The PDK used here is IHP SG13G2 with a modified .lib file: the timing, capacitance and power values were changed, while the .lef, .gds and wire RC files are unchanged. All results below are for the modified .lib, and differ from what the original PDK gives.

File: src/rtl/sorter_pkg.sv
// sorter_pkg: shared constants, state type and width helper for the sorter frame packer
// Ports: none (package)
package sorter_pkg;
   localparam logic [1023:0] PAD_ONES = '1;
   typedef enum logic {FILLING, PENDING} pack_state_e;
   function automatic int count_width(input int n);
      return $clog2(n) + 1;
   endfunction
endpackage

File: src/rtl/sorter_frame_bank.sv
// sorter_frame_bank: N_LANES x DATA_WIDTH register bank with lane writes, pad fill and bulk load
// Ports: clock/reset (sync, active-high, clears all lanes); we_i/wdata_i per-lane write;
//        pad_en_i/pad_start_i/pad_value_i fill lanes >= pad_start_i; load_en_i/load_data_i bulk load;
//        data_o current bank contents
module sorter_frame_bank
   import sorter_pkg::*;
#(
   parameter int DATA_WIDTH = 32,
   parameter int N_LANES = 8,
   localparam int CW = count_width(N_LANES)
) (
   input  logic                  clock,
   input  logic                  reset,
   input  logic [N_LANES-1:0]    we_i,
   input  logic [DATA_WIDTH-1:0] wdata_i,
   input  logic                  pad_en_i,
   input  logic [CW-1:0]         pad_start_i,
   input  logic [DATA_WIDTH-1:0] pad_value_i,
   input  logic                  load_en_i,
   input  logic [DATA_WIDTH-1:0] load_data_i [N_LANES],
   output logic [DATA_WIDTH-1:0] data_o [N_LANES]
);
   logic [DATA_WIDTH-1:0] data_q [N_LANES];
   for (genvar i = 0; i < N_LANES; i++) begin : g_lane
      always_ff @(posedge clock)
         if (reset) data_q[i] <= '0;
         else if (load_en_i) data_q[i] <= load_data_i[i];
         else if (we_i[i]) data_q[i] <= wdata_i;
         else if (pad_en_i && CW'(i) >= pad_start_i) data_q[i] <= pad_value_i;
   end
   assign data_o = data_q;
endmodule

File: src/rtl/sorter_frame_packer.sv
// sorter_frame_packer: packs a serial valid/ready sample stream into padded N_LANES-wide frames
// Ports: clock/reset (sync, active-high); in_data/in_valid/in_last/in_ready serial input;
//        out_data (lane 0 = first sample)/out_count (real lanes)/out_valid/out_ready frame output
module sorter_frame_packer
   import sorter_pkg::*;
#(
   parameter int DATA_WIDTH = 32,
   parameter int N_LANES = 8,
   parameter logic [DATA_WIDTH-1:0] PAD_VALUE = PAD_ONES[DATA_WIDTH-1:0],
   localparam int PW = $clog2(N_LANES),
   localparam int CW = count_width(N_LANES)
) (
   input  logic                  clock,
   input  logic                  reset,
   input  logic [DATA_WIDTH-1:0] in_data,
   input  logic                  in_valid,
   input  logic                  in_last,
   output logic                  in_ready,
   output logic [DATA_WIDTH-1:0] out_data [N_LANES],
   output logic [CW-1:0]         out_count,
   output logic                  out_valid,
   input  logic                  out_ready
);
   pack_state_e state_q, state_d;
   logic [PW-1:0] fill_ptr_q, fill_ptr_d;
   logic [CW-1:0] pend_count_q, pend_count_d, out_count_q, out_count_d, close_count;
   logic out_valid_q, out_valid_d;
   logic pending, accept, close, drain_ok, xfer;
   logic [N_LANES-1:0] fill_we;
   logic [DATA_WIDTH-1:0] fill_data [N_LANES];
   logic [DATA_WIDTH-1:0] frame [N_LANES];
   assign pending = state_q == PENDING;
   assign in_ready = !pending;
   assign accept = in_valid && in_ready;
   assign close = accept && (in_last || fill_ptr_q == PW'(N_LANES - 1));
   assign close_count = CW'(fill_ptr_q) + CW'(1);
   assign drain_ok = !out_valid_q || out_ready;
   assign xfer = (close || pending) && drain_ok;
   assign fill_we = accept ? N_LANES'(1) << fill_ptr_q : '0;
   assign out_count = out_count_q;
   assign out_valid = out_valid_q;
   // A closing frame bypasses the fill register: the closing sample and pad lanes are merged in here
   // so the output bank can load it on the same edge; a pending frame is already complete in the fill bank.
   always_comb
      for (int i = 0; i < N_LANES; i++)
         frame[i] = pending ? fill_data[i] :
                    PW'(i) == fill_ptr_q ? in_data :
                    PW'(i) > fill_ptr_q ? PAD_VALUE : fill_data[i];
   always_comb begin
      fill_ptr_d = close ? '0 : accept ? fill_ptr_q + PW'(1) : fill_ptr_q;
      pend_count_d = close ? close_count : pend_count_q;
      out_valid_d = xfer || (out_valid_q && !out_ready);
      out_count_d = xfer ? (pending ? pend_count_q : close_count) : out_count_q;
      state_d = pending ? (xfer ? FILLING : PENDING) : (close && !drain_ok ? PENDING : FILLING);
   end
   always_ff @(posedge clock)
      if (reset) begin
         state_q <= FILLING;
         fill_ptr_q <= '0;
         pend_count_q <= '0;
         out_count_q <= '0;
         out_valid_q <= 1'b0;
      end else begin
         state_q <= state_d;
         fill_ptr_q <= fill_ptr_d;
         pend_count_q <= pend_count_d;
         out_count_q <= out_count_d;
         out_valid_q <= out_valid_d;
      end
   sorter_frame_bank #(.DATA_WIDTH(DATA_WIDTH), .N_LANES(N_LANES)) u_fill_bank (
      .clock(clock),
      .reset(reset),
      .we_i(fill_we),
      .wdata_i(in_data),
      .pad_en_i(close),
      .pad_start_i(close_count),
      .pad_value_i(PAD_VALUE),
      .load_en_i(1'b0),
      .load_data_i(frame),
      .data_o(fill_data)
   );
   sorter_frame_bank #(.DATA_WIDTH(DATA_WIDTH), .N_LANES(N_LANES)) u_out_bank (
      .clock(clock),
      .reset(reset),
      .we_i('0),
      .wdata_i('0),
      .pad_en_i(1'b0),
      .pad_start_i('0),
      .pad_value_i(PAD_VALUE),
      .load_en_i(xfer),
      .load_data_i(frame),
      .data_o(out_data)
   );
endmodule

File: config.mk
export PLATFORM = ihp-sg13g2
export DESIGN_NAME = sorter_frame_packer
export DESIGN_NICKNAME = d
export VERILOG_FILES = /design/src/rtl/sorter_pkg.sv /design/src/rtl/sorter_frame_bank.sv /design/src/rtl/sorter_frame_packer.sv
export SDC_FILE = /design/constraint.sdc
export NUM_CORES = 1
export LEC_CHECK = 0
export ABC_AREA = 1
export BUFFER_PORTS_ARGS = -buffer_cell sg13g2_buf_2
export CAP_MARGIN = 20
export CELL_PAD_IN_SITES_DETAIL_PLACEMENT = 1
export CELL_PAD_IN_SITES_GLOBAL_PLACEMENT = 2
export CORE_AREA = 18 18 373 376
export DETAILED_ROUTE_END_ITERATION = 10
export DIE_AREA = 0 0 391 394
export GPL_ROUTABILITY_DRIVEN = 1
export GPL_TIMING_DRIVEN = 0
export LIB_FILES = /design/modified/sg13g2_stdcell_typ_1p20V_25C.lib
export PLACE_DENSITY_LB_ADDON = 0.1
export SYNTH_ARGS = -nofsm -noshare
export SYNTH_HDL_FRONTEND = slang
export SYNTH_SLANG_ARGS = --single-unit
File: constraint.sdc
create_clock -name clock -period 3.03 [get_ports clock]
set_clock_uncertainty 0.05 [all_clocks]
set_input_delay 0.606 -clock clock [delete_from_list [all_inputs] [get_ports clock]]
set_output_delay 0.606 -clock clock [all_outputs]
set_load 0.01 [all_outputs]
File: ihp-sg13g2_excerpts/config.mk
# Some lines of ihp-sg13g2/config.mk
# A value set with ?= is a default, which the design's own settings replace.
export DONT_USE_CELLS += \
sg13g2_lgcp_1 \
sg13g2_sighold \
sg13g2_slgcp_1 \
sg13g2_dfrbp_2
export CORE_MARGIN ?= 17.5
export PLACE_DENSITY ?= 0.65
export MIN_ROUTING_LAYER    ?= Metal2
export MAX_ROUTING_LAYER    ?= Metal5
File: ihp-sg13g2_excerpts/tech.lef
# Some lines of ihp-sg13g2/lef/sg13g2_tech.lef
LAYER Metal2
  TYPE ROUTING ;
  DIRECTION VERTICAL ;
  PITCH 0.48 ;
  WIDTH 0.20 ;
END Metal2
LAYER Metal3
  TYPE ROUTING ;
  DIRECTION HORIZONTAL ;
  PITCH 0.42 ;
  WIDTH 0.20 ;
END Metal3
LAYER Metal4
  TYPE ROUTING ;
  DIRECTION VERTICAL ;
  PITCH 0.48 ;
  WIDTH 0.20 ;
END Metal4
LAYER Metal5
  TYPE ROUTING ;
  DIRECTION HORIZONTAL ;
  PITCH 0.42 ;
  WIDTH 0.20 ;
END Metal5
# Some lines of ihp-sg13g2/lef/sg13g2_stdcell.lef
SITE CoreSite
  CLASS CORE ;
  SIZE 0.48 BY 3.78 ;
END CoreSite
File: ihp-sg13g2_excerpts/setRC.tcl
# Some lines of ihp-sg13g2/setRC.tcl
# kohm/um and pF/um, for estimates until the routed wires are extracted.
set_layer_rc -layer Metal2 -resistance 2.53519E-03 -capacitance 1.69121E-04
set_layer_rc -layer Metal3 -resistance 1.54329E-03 -capacitance 1.82832E-04
set_layer_rc -layer Metal4 -resistance 6.31424E-04 -capacitance 1.66454E-04
set_layer_rc -layer Metal5 -resistance 6.84051E-04 -capacitance 8.57431E-05
set_wire_rc -signal -resistance 2.07259E-03 -capacitance 1.73072E-04
set_wire_rc -clock -resistance 2.48603E-03 -capacitance 1.44812E-04
File: ihp-sg13g2_excerpts/modified/cells.lib
/* Modified .lib (not the original IHP SG13G2 values) */
/* Excerpt of the modified library that the flow read. Cells: for some kinds of gate, the type with
   the most total area after synthesis of the first run. It also covers part of the worst setup path
   after layout of the first run. Some of that path's arcs have their delay table, with only the
   index points near the path's slews and loads. The other tables are samples, cut to their first
   index points. Other cells, attributes and tables are omitted. */
/* /design/modified/sg13g2_stdcell_typ_1p20V_25C.lib (modified) */
library (sg13g2_stdcell_typ_1p20V_25C) {
  delay_model : table_lookup;
  capacitive_load_unit (1,pf);
  leakage_power_unit : "1pW";
  time_unit : "1ns";
  voltage_unit : "1V";
  nom_voltage : 1.2;
  power_lut_template (POWER_7x7ds1) {
    variable_1 : input_transition_time;
    variable_2 : total_output_net_capacitance;
  }
  lu_table_template (TIMING_DELAY_7x7ds1) {
    variable_1 : input_net_transition;
    variable_2 : total_output_net_capacitance;
  }
  power_lut_template (passive_POWER_7x1ds1) {
    variable_1 : input_transition_time;
  }
  cell (sg13g2_a21oi_1) {
    area : 9.072;
    cell_leakage_power : 180.874;
    pin (Y) {
      direction : "output";
      function : "!((A1*A2)+B1)";
      timing () {
        related_pin : "A2";
        timing_sense : negative_unate;
        timing_type : combinational;
        cell_rise (TIMING_DELAY_7x7ds1) {
          index_1 ("0.0966, 0.174");
          index_2 ("0.001, 0.0234");
          values ( \
            "0.0706558, 0.186691", \
            "0.0851156, 0.210355" \
          );
        }
      }
      internal_power () {
        related_pin : "B1";
        rise_power (POWER_7x7ds1) {
          index_1 ("0.0186, 0.0966, 0.174");
          index_2 ("0.001, 0.0234");
          values ( \
            "0.00121263, 0.00145457", \
            "0.00118049, 0.00132001", \
            "0.00126376, 0.00127861" \
          );
        }
      }
    }
    pin (A1) {
      direction : "input";
      capacitance : 0.00271253;
    }
    pin (A2) {
      direction : "input";
      capacitance : 0.00274454;
    }
    pin (B1) {
      direction : "input";
      capacitance : 0.00259046;
    }
  }
  cell (sg13g2_and2_1) {
    area : 9.072;
    cell_leakage_power : 236.689;
    pin (X) {
      direction : "output";
      function : "(A*B)";
      timing () {
        related_pin : "A";
        timing_sense : positive_unate;
        timing_type : combinational;
        cell_rise (TIMING_DELAY_7x7ds1) {
          index_1 ("0.0186, 0.0966, 0.174");
          index_2 ("0.001, 0.0234");
          values ( \
            "0.0835348, 0.170203", \
            "0.124094, 0.211989", \
            "0.15071, 0.239646" \
          );
        }
      }
    }
    pin (A) {
      direction : "input";
      capacitance : 0.00244086;
    }
    pin (B) {
      direction : "input";
      capacitance : 0.00243468;
    }
  }
  cell (sg13g2_buf_1) {
    area : 7.2576;
    cell_leakage_power : 199.674;
    pin (X) {
      direction : "output";
      function : "A";
    }
    pin (A) {
      direction : "input";
      capacitance : 0.00226339;
    }
  }
  cell (sg13g2_buf_2) {
    area : 9.072;
    pin (X) {
      direction : "output";
      function : "A";
      timing () {
        related_pin : "A";
        timing_sense : positive_unate;
        timing_type : combinational;
        cell_rise (TIMING_DELAY_7x7ds1) {
          index_1 ("0.0186, 0.0966, 0.174, 0.3294, 0.6408, 1.263");
          index_2 ("0.001, 0.0468, 0.078, 0.1296");
          values ( \
            "0.0504615, 0.113582, 0.15297, 0.217726", \
            "0.0841576, 0.148251, 0.187596, 0.252307", \
            "0.10596, 0.171386, 0.210792, 0.275583", \
            "0.137513, 0.206745, 0.245509, 0.309923", \
            "0.180843, 0.258974, 0.297331, 0.361101", \
            "0.239481, 0.331616, 0.370722, 0.434061" \
          );
        }
      }
    }
    pin (A) {
      direction : "input";
      capacitance : 0.00261926;
    }
  }
  cell (sg13g2_buf_8) {
    area : 23.5872;
    pin (X) {
      direction : "output";
      function : "A";
      timing () {
        related_pin : "A";
        timing_sense : positive_unate;
        timing_type : combinational;
        cell_rise (TIMING_DELAY_7x7ds1) {
          index_1 ("0.0186, 0.0966, 0.174, 0.3294, 0.6408");
          index_2 ("0.001, 0.1872, 0.312");
          values ( \
            "0.0502834, 0.11584, 0.15532", \
            "0.0843107, 0.150926, 0.190272", \
            "0.106448, 0.17483, 0.214092", \
            "0.13846, 0.210858, 0.249802", \
            "0.182596, 0.263595, 0.301906" \
          );
        }
        cell_fall (TIMING_DELAY_7x7ds1) {
          index_1 ("0.0186, 0.0966");
          index_2 ("0.001, 0.1872");
          values ( \
            "0.0567367, 0.115726", \
            "0.0901782, 0.150256" \
          );
        }
      }
    }
    pin (A) {
      direction : "input";
      capacitance : 0.00856578;
    }
  }
  cell (sg13g2_dfrbpq_1) {
    area : 48.9888;
    cell_leakage_power : 663.671;
    pin (Q) {
      direction : "output";
      function : "IQ";
      timing () {
        related_pin : "CLK";
        timing_sense : non_unate;
        timing_type : rising_edge;
        cell_rise (TIMING_DELAY_7x7ds1) {
          index_1 ("0.0186, 0.0966");
          index_2 ("0.001, 0.0234");
          values ( \
            "0.139118, 0.197185", \
            "0.172556, 0.231135" \
          );
        }
      }
    }
    pin (CLK) {
      direction : "input";
      capacitance : 0.00279738;
      internal_power () {
        rise_power (passive_POWER_7x1ds1) {
          index_1 ("0.0186, 0.0966");
          values ( \
            "0.0079537, 0.00767556" \
          );
        }
      }
    }
    pin (D) {
      direction : "input";
      capacitance : 0.00143382;
    }
    pin (RESET_B) {
      direction : "input";
      capacitance : 0.00513753;
    }
    ff (IQ,IQN) {
      clear : "RESET_B'";
      clocked_on : "CLK";
      next_state : "D";
    }
  }
  cell (sg13g2_inv_1) {
    area : 5.4432;
    cell_leakage_power : 92.6147;
    pin (Y) {
      direction : "output";
      function : "!(A)";
    }
    pin (A) {
      direction : "input";
      capacitance : 0.0026954;
    }
  }
  cell (sg13g2_inv_8) {
    area : 18.144;
    pin (Y) {
      direction : "output";
      function : "!(A)";
      timing () {
        related_pin : "A";
        timing_sense : negative_unate;
        timing_type : combinational;
        cell_rise (TIMING_DELAY_7x7ds1) {
          index_1 ("0.0186, 0.0966, 0.174");
          index_2 ("0.001, 0.1872, 0.312");
          values ( \
            "0.0171483, 0.0888593, 0.134484", \
            "0.0315521, 0.133366, 0.180836", \
            "0.0384335, 0.168696, 0.22168" \
          );
        }
      }
    }
    pin (A) {
      direction : "input";
      capacitance : 0.0211037;
    }
  }
  cell (sg13g2_nand2_1) {
    area : 7.2576;
    cell_leakage_power : 165.741;
    pin (Y) {
      direction : "output";
      function : "!(A*B)";
      internal_power () {
        related_pin : "B";
        rise_power (POWER_7x7ds1) {
          index_1 ("0.0186, 0.0966");
          index_2 ("0.001, 0.0234");
          values ( \
            "0.00126598, 0.00136173", \
            "0.00116697, 0.00127338" \
          );
        }
      }
    }
    pin (A) {
      direction : "input";
      capacitance : 0.00190471;
    }
    pin (B) {
      direction : "input";
      capacitance : 0.00196556;
    }
  }
  cell (sg13g2_nand2_2) {
    area : 10.8864;
    pin (Y) {
      direction : "output";
      function : "!(A*B)";
      timing () {
        related_pin : "B";
        timing_sense : negative_unate;
        timing_type : combinational;
        cell_fall (TIMING_DELAY_7x7ds1) {
          index_1 ("0.0186, 0.0966");
          index_2 ("0.001, 0.0468");
          values ( \
            "0.0305212, 0.121198", \
            "0.0521935, 0.154839" \
          );
        }
      }
    }
    pin (A) {
      direction : "input";
      capacitance : 0.00369047;
    }
    pin (B) {
      direction : "input";
      capacitance : 0.00377067;
    }
  }
  cell (sg13g2_nand3_1) {
    area : 9.072;
    pin (Y) {
      direction : "output";
      function : "!(A*B*C)";
      timing () {
        related_pin : "A";
        timing_sense : negative_unate;
        timing_type : combinational;
        cell_fall (TIMING_DELAY_7x7ds1) {
          index_1 ("0.174, 0.3294");
          index_2 ("0.001, 0.0234");
          values ( \
            "0.0779262, 0.229619", \
            "0.0984129, 0.283198" \
          );
        }
      }
    }
    pin (A) {
      direction : "input";
      capacitance : 0.00190065;
    }
    pin (B) {
      direction : "input";
      capacitance : 0.00198626;
    }
    pin (C) {
      direction : "input";
      capacitance : 0.00196625;
    }
  }
  cell (sg13g2_nor2_1) {
    area : 7.2576;
    cell_leakage_power : 98.679;
    pin (Y) {
      direction : "output";
      function : "!(A+B)";
      timing () {
        related_pin : "A";
        timing_sense : negative_unate;
        timing_type : combinational;
        cell_rise (TIMING_DELAY_7x7ds1) {
          index_1 ("0.0186, 0.0966");
          index_2 ("0.001, 0.0234, 0.039");
          values ( \
            "0.0612439, 0.252459, 0.383536", \
            "0.0957915, 0.297898, 0.429417" \
          );
        }
      }
    }
    pin (A) {
      direction : "input";
      capacitance : 0.00228051;
    }
    pin (B) {
      direction : "input";
      capacitance : 0.00218929;
    }
  }
  cell (sg13g2_o21ai_1) {
    area : 9.072;
    cell_leakage_power : 216.554;
    pin (Y) {
      direction : "output";
      function : "!((A1+A2)*B1)";
      timing () {
        related_pin : "A1";
        timing_sense : negative_unate;
        timing_type : combinational;
        cell_rise (TIMING_DELAY_7x7ds1) {
          index_1 ("0.0186, 0.0966");
          index_2 ("0.001, 0.0234, 0.039");
          values ( \
            "0.0895676, 0.29966, 0.443519", \
            "0.127767, 0.343083, 0.48732" \
          );
        }
      }
    }
    pin (A1) {
      direction : "input";
      capacitance : 0.00273096;
    }
    pin (A2) {
      direction : "input";
      capacitance : 0.00270589;
    }
    pin (B1) {
      direction : "input";
      capacitance : 0.0025998;
    }
  }
  cell (sg13g2_tiehi) {
    area : 7.2576;
    cell_leakage_power : 78.3892;
    pin (L_HI) {
      direction : "output";
      function : "1";
    }
  }
  cell (sg13g2_xor2_1) {
    area : 14.5152;
    cell_leakage_power : 201.451;
    pin (X) {
      direction : "output";
      function : "(A^B)";
      timing () {
        related_pin : "A";
        timing_sense : non_unate;
        timing_type : combinational;
        cell_rise (TIMING_DELAY_7x7ds1) {
          index_1 ("0.0186, 0.0966");
          index_2 ("0.001, 0.0234, 0.039");
          values ( \
            "0.0569644, 0.184947, 0.272602", \
            "0.0847194, 0.217054, 0.304994" \
          );
        }
      }
    }
    pin (A) {
      direction : "input";
      capacitance : 0.00448131;
    }
    pin (B) {
      direction : "input";
      capacitance : 0.00400578;
    }
  }
}
The following results are with the modified .lib, not the original.
### Use of the excerpt's cells after synthesis of the first run

Cells by type
* dfrbpq_1: count 525, total area 25719.1 µm²
* nand2_1: count 666, total area 4833.6 µm²
* a21oi_1: count 477, total area 4327.3 µm²
* nand3_1: count 367, total area 3329.4 µm²
* inv_1: count 459, total area 2498.4 µm²
* nand2_2: count 204, total area 2220.8 µm²
* buf_1: count 210, total area 1524.1 µm²
* o21ai_1: count 167, total area 1515.0 µm²
* buf_2: count 75, total area 680.4 µm²
* buf_8: count 19, total area 448.2 µm²
* nor2_1: count 35, total area 254.0 µm²
* inv_8: count 3, total area 54.4 µm²
* xor2_1: count 1, total area 14.5 µm²
* and2_1: count 1, total area 9.1 µm²
* tiehi: count 1, total area 7.3 µm²
* types not in the excerpt (10): count 349, total area 4986.0 µm²
* total: count 3559, total area 52421.6 µm²

### Slew, load and delay along the final worst setup path of the first run

Loads are pin plus wire capacitance. Wire resistance can move a delay away from a plain table lookup.

* path type: input port to flip-flop
* input arrival: 0.6060 ns

Arcs
* buf_2: arc A -> X, transitions rise -> rise, input wire delay 0.0000 ns, input transition 0.0001 ns, fanout 3, load 0.0419 pF, cell delay 0.0972 ns
* nand2_2: arc B -> Y, transitions rise -> fall, input wire delay 0.0027 ns, input transition 0.0846 ns, fanout 1, load 0.0091 pF, cell delay 0.0668 ns
* buf_8: arc A -> X, transitions fall -> fall, input wire delay 0.0000 ns, input transition 0.0401 ns, fanout 5, load 0.0450 pF, cell delay 0.0797 ns
* inv_8: arc A -> Y, transitions fall -> rise, input wire delay 0.0008 ns, input transition 0.0286 ns, fanout 8, load 0.0440 pF, cell delay 0.0360 ns
* nand2_2: arc B -> Y, transitions rise -> fall, input wire delay 0.0005 ns, input transition 0.0320 ns, fanout 1, load 0.0092 pF, cell delay 0.0509 ns
* buf_8: arc A -> X, transitions fall -> fall, input wire delay 0.0000 ns, input transition 0.0380 ns, fanout 8, load 0.0537 pF, cell delay 0.0810 ns
* nand3_1: arc A -> Y, transitions fall -> rise, input wire delay 0.0011 ns, input transition 0.0316 ns, fanout 1, load 0.0098 pF, cell delay 0.0509 ns
* buf_8: arc A -> X, transitions rise -> rise, input wire delay 0.0001 ns, input transition 0.0536 ns, fanout 3, load 0.0557 pF, cell delay 0.0840 ns
* buf_1: arc A -> X, transitions rise -> rise, input wire delay 0.0004 ns, input transition 0.0366 ns, fanout 8, load 0.0913 pF, cell delay 0.2799 ns
* buf_8: arc A -> X, transitions rise -> rise, input wire delay 0.0001 ns, input transition 0.3365 ns, fanout 3, load 0.0392 pF, cell delay 0.1542 ns
* buf_1: arc A -> X, transitions rise -> rise, input wire delay 0.0002 ns, input transition 0.0409 ns, fanout 8, load 0.1250 pF, cell delay 0.3642 ns
* buf_2: arc A -> X, transitions rise -> rise, input wire delay 0.0019 ns, input transition 0.4587 ns, fanout 3, load 0.0483 pF, cell delay 0.2292 ns
* buf_1: arc A -> X, transitions rise -> rise, input wire delay 0.0005 ns, input transition 0.0989 ns, fanout 8, load 0.0685 pF, cell delay 0.2473 ns
* nand3_1: arc A -> Y, transitions rise -> fall, input wire delay 0.0003 ns, input transition 0.2542 ns, fanout 1, load 0.0071 pF, cell delay 0.1346 ns
* a21oi_1: arc A2 -> Y, transitions fall -> rise, input wire delay 0.0001 ns, input transition 0.1048 ns, fanout 1, load 0.0060 pF, cell delay 0.0983 ns

* arrival time: 2.6689 ns
* data required time: 3.1634 ns
* setup slack: 0.4945 ns

The following results are with the modified .lib, not the original.
==> results.yml, run 1 <==
timing:
  fmax_ghz: 0.394
  setup_viol: 0
  drv_slew: 0
  drv_fanout: 1
  timing.final.crit_period_ns: 2.54
  worst_slew_pin_slew_ns: 0.512
  slew-limit-headroom_pct: 79.6
  tns_ns: 0
  rsz0062_at_grt: "no"
  finalHoldViolCount: 0
  fin_crit_sh_pct: 83.7
worst_setup_path:
  critPathMostFrequentCell: "buf_8"
  critical_path.top_delay_family: "buffers and inverters"
  startpoint_type: "input port"
  critPathArrivalTime_ns: 2.67
  critPathSlowestCell: "buf_1"
  crit_cells: 15
  worstSetupPathType: "in -> reg"
  path_buf_inv: 10
  end_kind: "flip-flop"
  max_stage_delay_ns: 0.36
  critPathRequiredTime_ns: 3.16
  r2r_setup_slack_ns: 0.52
  path_cells: "buf_2 > nand2_2 > buf_8 > inv_8 > nand2_2 > buf_8 > nand3_1 > buf_8 > buf_1 > buf_8 > buf_1 > buf_2 > buf_1 > nand3_1 > a21oi_1"
  reg2reg_depth: 15
  path_max_fanout: 8
yosys:
  yosys_warnings: 1
  synth_ff_type: "dfrbpq_1"
  syn_inst: 3559
  synth.distinct_cells: 25
  ys_seq_area_share_pct: 49.1
  synth-seq-cells: 525
  syn_area_um2: 52400
  syn_avg_cell_area_um2: 14.7
placed_design:
  io_buffer_count: 266
  dpl-instance-area_um2: 60900
  gp_congestion: 0.532
  dpl.hpwl_um: 141000
clock_network:
  cts.htree.levels: 4
  path_clk_slew_ns: 0.02
  cts_tree: "built"
  clockBufferDepth: 3
  cts_hold_repair.buffers: 0
  ctsResizeCount: 0
  post-cts-setup-buffers: 0
  cts_sinks: 525
  clockRootBuffer: "buf_16"
  clkLatencyLatePin_ns: 0.31
  cts_made_buffers: 83
floorplanning:
  io_pins: 299
  tapCellCount: 0
  dieArea_um2: 154000
  die_w_um: 391
  die_y_um: 394
  core-area_um2: 126000
  initial_core_util_pct: 41.6
  rows: 94
final_layout:
  n_antenna_cell: 0
  areaGrowthSynthToFinish_pct: 24.6
  drive_above_1_share_pct: 17.9
  seq_area_um2: 25700
  multi_input_area_um2: 19900
  n_fill_cell: 8891
  fin_area_um2: 65300
  nNetsFinal: 4779
job:
  maxCapViolCount: 0
run_status:
  violations: "fanout limit"
  status: "finished with violations"
routing:
  wl_metal4_um: 10100
  first_iter_violations: 1703
  ant_nets: 0
  wl_per_cell_um: 37.3
  wl_metal2_um: 84500
  wl_metal3_um: 81000
  via_per_inst: 5.73
  vias: 27240
  drc: 0
  drt_wl_total_um: 177000
  firstDrtPassIters: 5
global_routing:
  grt_pass1_wl_um: 246000
  grt_pass1_vias: 28406
  overflow: 0
  grt_antenna_before_repair: 1
  grt_max_degree: 17
  grt.total_usage_pct: 14.8
min_path:
  whs_path_depth: 2
  min_path_type: "reg -> reg"
pwr:
  irDropWorstVdd_uv: 9080
  p_leak_nw: 5260
  powerDensity_nw_per_um2: 228
## power by group
group	switching [mW]	total, mW	internal [mW]
combinational	1.16	1.61	0.452
clock	2.37	5.97	3.60
sequential	0.140	7.33	7.19
total	3.67	14.9	11.2
## layout by cell type (no fill, tap or decap)
cell type,n
a21o_1,64
a21oi_1,477
a21oi_2,108
a221oi_1,1
and2_1,1
buf_1,516
buf_16,117
buf_2,341
buf_4,39
buf_8,22
dfrbpq_1,525
inv_1,459
inv_2,9
inv_4,6
inv_8,3
nand2_1,666
nand2_2,204
nand2b_1,67
nand3_1,367
nand4_1,34
nor2_1,35
nor3_1,1
o21ai_1,167
tiehi,525
xor2_1,1
## final cells by class
type,instances,share of cell area [%]
Sequential cell,525,39.4
Multi-Input combinational cell,2193,30.4
Timing Repair Buffer,574,7.17
Clock buffer,98,6.77
Buffer,363,6.32
Tie cell,525,5.83
Inverter,477,4.11
## flip-flops by register name, indices dropped and copies added, names as in the netlist
register / cells
u_fill_bank.data_o: 256
out_valid: 1
pending: 1
pend_count_q: 4
u_out_bank.data_o: 256
out_count: 4
fill_ptr_q: 3
## layer usage
metal,global-route usage (%),part of all wire (%),up-vias
Metal1,-,-,13599
Metal2,34.0,48,12790
Metal3,24.4,46,806
Metal4,1.51,5.7,45
Metal5,0.354,0.92,-
## logic make-up (layout without fill, tap and decap cells)
| logic type | after synthesis | after routing | share of synthesized area (%) |
|---|---|---|---|
| DFF | 525 | 525 | 49.1 |
| xor gates and xnor gates | 1 | 1 | 0.0277 |
| buffers and inverters | 840 | 1512 | 13.0 |
| and+or+nand+nor | 1375 | 1375 | 22.2 |
| other | 1 | 525 | 0.0138 |
| AOI/OAI and AO/OA | 817 | 817 | 15.7 |
## cells in the mapped netlist, types with 3 or more instances
library cell    n  area, µm²
nand2b_1       67        608
buf_4          39        566
a21o_1         64        813
buf_8          19        448
nor2_1         35        254
nand2_1       666       4830
buf_2          75        680
nand3_1       367       3330
nand2_2       204       2220
inv_8           3       54.4
buf_1         210       1520
a21oi_1       477       4330
a21oi_2       108       1570
inv_4           6       65.3
dfrbpq_1      525      25700
buf_16         20        907
o21ai_1       167       1520
inv_1         459       2500
inv_2           9       65.3
nand4_1        34        370
## worst paths after layout
kind | startpoint | endpoint
worst min-delay path | u_out_bank.data_o[135] | u_out_bank.data_o[135]
worst max-delay path | in_valid | out_count[0]
worst max register to register | fill_ptr_q[0] | out_count[0]
worst min register to register | u_out_bank.data_o[135] | u_out_bank.data_o[135]
## through the flow
stage          hold slack (ns)  power, mW  std cells  utilization (%)  worst slack [ns]
3_3_place_gp             0.194       8.81       4349             46.5             0.900
2_1_floorplan            0.184       8.15       4083                -              1.52
4_1_cts                  0.201       14.9       4755             51.8             0.535
5_1_grt                  0.208       15.4       4755             51.8             0.434
6_report                 0.198       14.9       4755             51.8             0.495
3_5_place_dp             0.195       8.97       4657             48.3             0.158
## worst min-delay path, cell delays in order (launching register included)
cell	delay, ns
dfrbpq_1	0.15
nand2_2	0.03
a21oi_1	0.04
Note: power is estimated with default switching activity, not from simulation.
==> run 2, diff against run 1 <==
ABC_AREA = 0   (was 1)
CORE_AREA = 18 18 386 389   (was 18 18 373 376)
DIE_AREA = 0 0 404 407   (was 0 0 391 394)
clock period = 2.25 ns   (was 3.03 ns; I/O delays follow)
The following results are with the modified .lib, not the original.
==> results.yml, run 2 <==
routing:
  wl_per_cell_um: 39.7
  ant_nets: 0
  drc: 0
  vias: 25139
  via_per_inst: 6.06
  wl_metal3_um: 78900
  drt_wl_total_um: 165000
  wl_metal2_um: 80000
  first_iter_violations: 1471
  firstDrtPassIters: 5
  wl_metal4_um: 5270
pwr:
  total_power_mw: 19.8
  p_leak_nw: 6350
  powerDensity_nw_per_um2: 325
  irDropWorstVdd_uv: 7240
floorplanning:
  io_pins: 299
  die_w_um: 404
  core-area_um2: 135000
  initial_core_util_pct: 35.8
  tapCellCount: 0
  dieArea_um2: 164000
  die_y_um: 407
  rows: 97
final_layout:
  final_cells: 4151
  drive_above_1_share_pct: 13.4
  n_fill_cell: 9350
  nNetsFinal: 4175
  areaGrowthSynthToFinish_pct: 26.2
  mostFrequentLayoutCells: "525 x dfrbpq_1, 525 x tiehi, 463 x buf_1"
  n_antenna_cell: 0
  utilization_pct: 45.2
clock_network:
  path_clk_slew_ns: 0.02
  cts_made_buffers: 83
  clockRootBuffer: "buf_16"
  cts.htree.levels: 4
  clockBufferDepth: 3
  cts_hold_repair.buffers: 0
  cts_sinks: 525
  cts_tree: "built"
  clkLatencyLatePin_ns: 0.31
timing:
  setup_viol: 0
  slew-limit-headroom_pct: 83.6
  finalHoldViolCount: 0
  worst_slew_pin_slew_ns: 0.411
  fin_crit_sh_pct: 93.7
  tns_ns: 0
  rsz0062_at_grt: "no"
  drv_slew: 0
  fmax_ghz: 0.474
  timing.final.crit_period_ns: 2.11
  setup_ws_ns: 0.141
  drv_fanout: 1
global_routing:
  grt_antenna_before_repair: 1
  grt.total_usage_pct: 12.8
  grt_max_degree: 17
  grt_pass1_wl_um: 233000
  overflow: 0
  grt_pass1_vias: 26566
run_status:
  violations: "fanout limit"
  status: "finished with violations"
min_path:
  hp-start: "u_out_bank.data_o[136]"
  min_path_type: "reg -> reg"
yosys:
  synth.area.top_cells: "dfrbpq_1 53%, nor2_1 5.0%, o21ai_1 4.9%"
  ys_seq_area_share_pct: 53.2
  synth.distinct_cells: 35
  synth_top_area_cell: "dfrbpq_1"
  synth_top_area_share_pct: 53.2
  synth-seq-cells: 525
  syn_avg_cell_area_um2: 16.2
  synth_ff_type: "dfrbpq_1"
  syn_area_um2: 48300
  yosysMostFrequentCell: "dfrbpq_1"
  syn_inst: 2989
  yosys_warnings: 1
  synthTopCellsByCount: "525 x dfrbpq_1, 330 x nor2_1, 259 x o21ai_1"
worst_setup_path:
  critPathArrivalTime_ns: 2.24
  path_max_fanout: 8
  end_kind: "flip-flop"
  startpoint_type: "input port"
  cp-startpoint: "reset"
  reg2reg_from: "pending"
  worstSetupPathType: "in -> reg"
  critPathRequiredTime_ns: 2.38
placed_design:
  dpl.hpwl_um: 132000
  dp_slack_ns: -0.586
  placed_cells: 4053
  io_buffer_count: 263
  gp_congestion: 0.535
job:
  maxCapViolCount: 0
## run 2: cell types whose count changed after synthesis, sizes merged, moves of 92 or more
cell and change:
a221oi +159, o21ai +92, inv -283, nor2b +161
nand3 -206, nand2 -685, nor2 +296, a21oi -412
nor3 +167
## run 2: metal layers
metal / vias up / global-route usage, % / part of all wire [%]
Metal1: 12460 / - / -
Metal2: 12038 / 28.9 / 49
Metal3: 614 / 22.2 / 48
Metal4: 27 / 0.623 / 3.2
Metal5: - / 0.150 / 0.40
## run 2: final timing paths
path | endpoint | slack [ns] | depth (start not counted)
min | u_out_bank.data_o[136] | 0.20 | 2
min reg2reg | u_out_bank.data_o[136] | 0.20 | 2
max | u_out_bank.data_o[60] | 0.14 | 10
max reg2reg | u_out_bank.data_o[66] | 0.17 | 12
## run 2: power breakdown
group	switching (mW)	internal [mW]
combinational	1.35	0.561
sequential	0.215	9.68
clock	3.16	4.84
## run 2: worst max-delay path: stages
cell	delay [ns]
buf_2	0.06
buf_2	0.14
buf_2	0.22
buf_2	0.16
buf_1	0.19
buf_2	0.18
buf_2	0.24
buf_1	0.18
buf_1	0.31
a21oi_1	0.09
## run 2: logic make-up after synthesis
logic type,count (synthesis),synth area share [%]
buf+inv,572,9.58
xor+xnor,4,0.120
simple gates,1195,21.4
flops,525,53.2
other cells,1,0.0150
compound gates,658,14.4
mux,34,1.28
## run 2: final cells by class
class | count | area, µm² | share of cell area (%)
Multi-Input combinational cell | 1891 | 18000 | 29.5
Buffer | 378 | 3570 | 5.86
Inverter | 194 | 1060 | 1.73
Timing Repair Buffer | 540 | 4430 | 7.26
Sequential cell | 525 | 25700 | 42.2
Tie cell | 525 | 3810 | 6.25
Clock buffer | 98 | 4420 | 7.25
## run 2: metrics by stage
stage / hold slack (ns) / instance area (µm²)
2_1_floorplan: 0.186 / 52100
3_3_place_gp: 0.195 / 54500
3_5_place_dp: 0.196 / 56500
4_1_cts: 0.203 / 61000
5_1_grt: 0.217 / 61000
6_report: 0.197 / 61000
## run 2: repair_timing
| item | CTS | global route |
|---|---|---|
| setup buffers | 0 | 0 |
| pin swaps | 0 | 1 |
| resized for setup | 6 | 10 |
| setup endpoints to repair | 83 | 62 |
==> run 3, diff against run 2 <==
MAX_ROUTING_LAYER = Metal4   (was default)
The following results are with the modified .lib, not the original.
==> results.yml, run 3 (synthesized netlist as in run 2, its figures left out) <==
timing:
  fin_crit_sh_pct: 95.3
  worst_slew_pin_slew_ns: 0.412
  slew-limit-headroom_pct: 83.6
  setup_ws_ns: 0.105
  rsz0062_at_grt: "no"
  drv_fanout: 1
  drv_slew: 0
  timing.final.crit_period_ns: 2.14
  setup_viol: 0
  fmax_ghz: 0.466
  finalHoldViolCount: 0
floorplanning:
  initial_core_util_pct: 35.8
  die_w_um: 404
  die_y_um: 407
  io_pins: 299
  dieArea_um2: 164000
  rows: 97
  core-area_um2: 135000
  tapCellCount: 0
worst_setup_path:
  critPathCapture: "u_out_bank.data_o[60]"
  reg2reg_depth: 12
  cp-startpoint: "reset"
  path_max_fanout: 8
  startpoint_type: "input port"
  critical_path.top_delay_family: "buffers and inverters"
  critPathArrivalTime_ns: 2.28
  worstReg2RegEnd: "u_out_bank.data_o[125]"
  critPathRequiredTime_ns: 2.38
  r2r_setup_slack_ns: 0.11
  path_buf_inv: 9
  reg2reg_from: "fill_ptr_q[1]"
  critPathMostFrequentCell: "buf_2"
  critPathSlowestCell: "buf_1"
  end_kind: "flip-flop"
  worstSetupPathType: "in -> reg"
  path_cells: "buf_2 > buf_2 > buf_2 > buf_2 > buf_1 > buf_2 > buf_2 > buf_1 > buf_1 > a21oi_1"
  max_stage_delay_ns: 0.32
  crit_cells: 10
routing:
  first_iter_violations: 1541
  via_per_inst: 6.03
  drt_wl_total_um: 165000
  drc: 0
  wl_per_cell_um: 39.7
  wl_metal3_um: 79500
  wl_metal2_um: 80800
  ant_nets: 0
  firstDrtPassIters: 5
  wl_metal4_um: 4440
  vias: 25036
final_layout:
  seq_area_um2: 25700
  n_fill_cell: 9351
  areaGrowthSynthToFinish_pct: 26.2
  drive_above_1_share_pct: 13.4
  mostFrequentLayoutCells: "525 x dfrbpq_1, 525 x tiehi, 464 x buf_1"
  utilization_pct: 45.2
  nNetsFinal: 4175
  multi_input_area_um2: 18000
  n_antenna_cell: 0
clock_network:
  clkLatencyLatePin_ns: 0.31
  cts_sinks: 525
  cts_tree: "built"
  cts.htree.levels: 4
  clockBufferDepth: 3
  path_clk_slew_ns: 0.02
  cts_made_buffers: 83
  clockRootBuffer: "buf_16"
  post-cts-setup-buffers: 0
placed_design:
  gp_congestion: 0.669
  dp_slack_ns: -0.586
  io_buffer_count: 263
  dpl.hpwl_um: 132000
pwr:
  p_leak_nw: 6350
  switchingPower_mw: 4.74
  p_seq_share_pct: 49.9
  switching_share_pct: 23.9
  irDropWorstVdd_uv: 7260
  p_int_mw: 15.1
  clockPowerShare_pct: 40.4
  powerDensity_nw_per_um2: 325
  comb_power_share_pct: 9.7
job:
  maxCapViolCount: 0
global_routing:
  grt_pass1_vias: 26770
  grt.total_usage_pct: 17.7
  grt_max_degree: 17
  grt_antenna_before_repair: 1
  overflow: 0
  grt_pass1_wl_um: 233000
run_status:
  violations: "fanout limit"
  status: "finished with violations"
min_path:
  whs_path_depth: 2
  min_path_type: "reg -> reg"
run 3: cell type report:
class,count,share of cell area (%)
Sequential cell,525,42.2
Multi-Input combinational cell,1891,29.5
Clock buffer,98,7.26
Timing Repair Buffer,540,7.25
Tie cell,525,6.25
Buffer,378,5.86
Inverter,194,1.73
run 3: per-stage QoR:
step	total power [mW]	cell area (µm²)	TNS, ns	cells	hold slack, ns
6_report	19.8	61000	0	4151	0.200
5_1_grt	20.5	61000	0	4151	0.217
4_1_cts	19.9	61000	0	4151	0.203
3_5_place_dp	11.9	56500	-48.26	4053	0.196
3_3_place_gp	11.7	54500	0	3776	0.195
2_1_floorplan	10.8	52100	0	3513	0.186
run 3: power by group through the flow:
stage          Sequential (mW)  Combinational (mW)  Clock (mW)
2_1_floorplan             9.94               0.882           0
3_3_place_gp              9.94                1.72           0
3_5_place_dp              9.96                1.90           0
4_1_cts                   9.90                1.91        8.05
5_1_grt                   9.94                2.14        8.40
6_report                  9.89                1.92        8.02
run 3: how the worst min path moves through the flow:
stage,slack (ns),end,from
finish,0.20,u_out_bank.data_o[136],u_out_bank.data_o[136]
global route,0.22,u_out_bank.data_o[94],u_out_bank.data_o[94]
CTS,0.20,u_out_bank.data_o[136],u_out_bank.data_o[136]
detailed placement,0.20,u_out_bank.data_o[136],u_out_bank.data_o[136]
global placement,0.19,u_fill_bank.data_o[253],u_fill_bank.data_o[253]
floorplan,0.19,pend_count_q[3],pend_count_q[3]
run 3: layer usage:
layer	GRT usage, %	vias up	share of wire, %
Metal1	-	12461	-
Metal2	29.0	12042	49
Metal3	22.3	533	48
Metal4	0.552	0	2.7
Metal5	-	-	0
run 3: repair_timing:
item / in CTS / in global routing
hold buffers: 0 / 0
resized for setup: 6 / 8
endpoints found under the setup margin: 83 / 61
run 3: tightest hold or removal path: cells and delay by family, from the launching register on:
| kind | cells | cell delay [ns] |
|---|---|---|
| and+or+nand+nor | 1 | 0.03 |
| AOI/OAI and AO/OA | 1 | 0.04 |
| DFF | 1 | 0.15 |
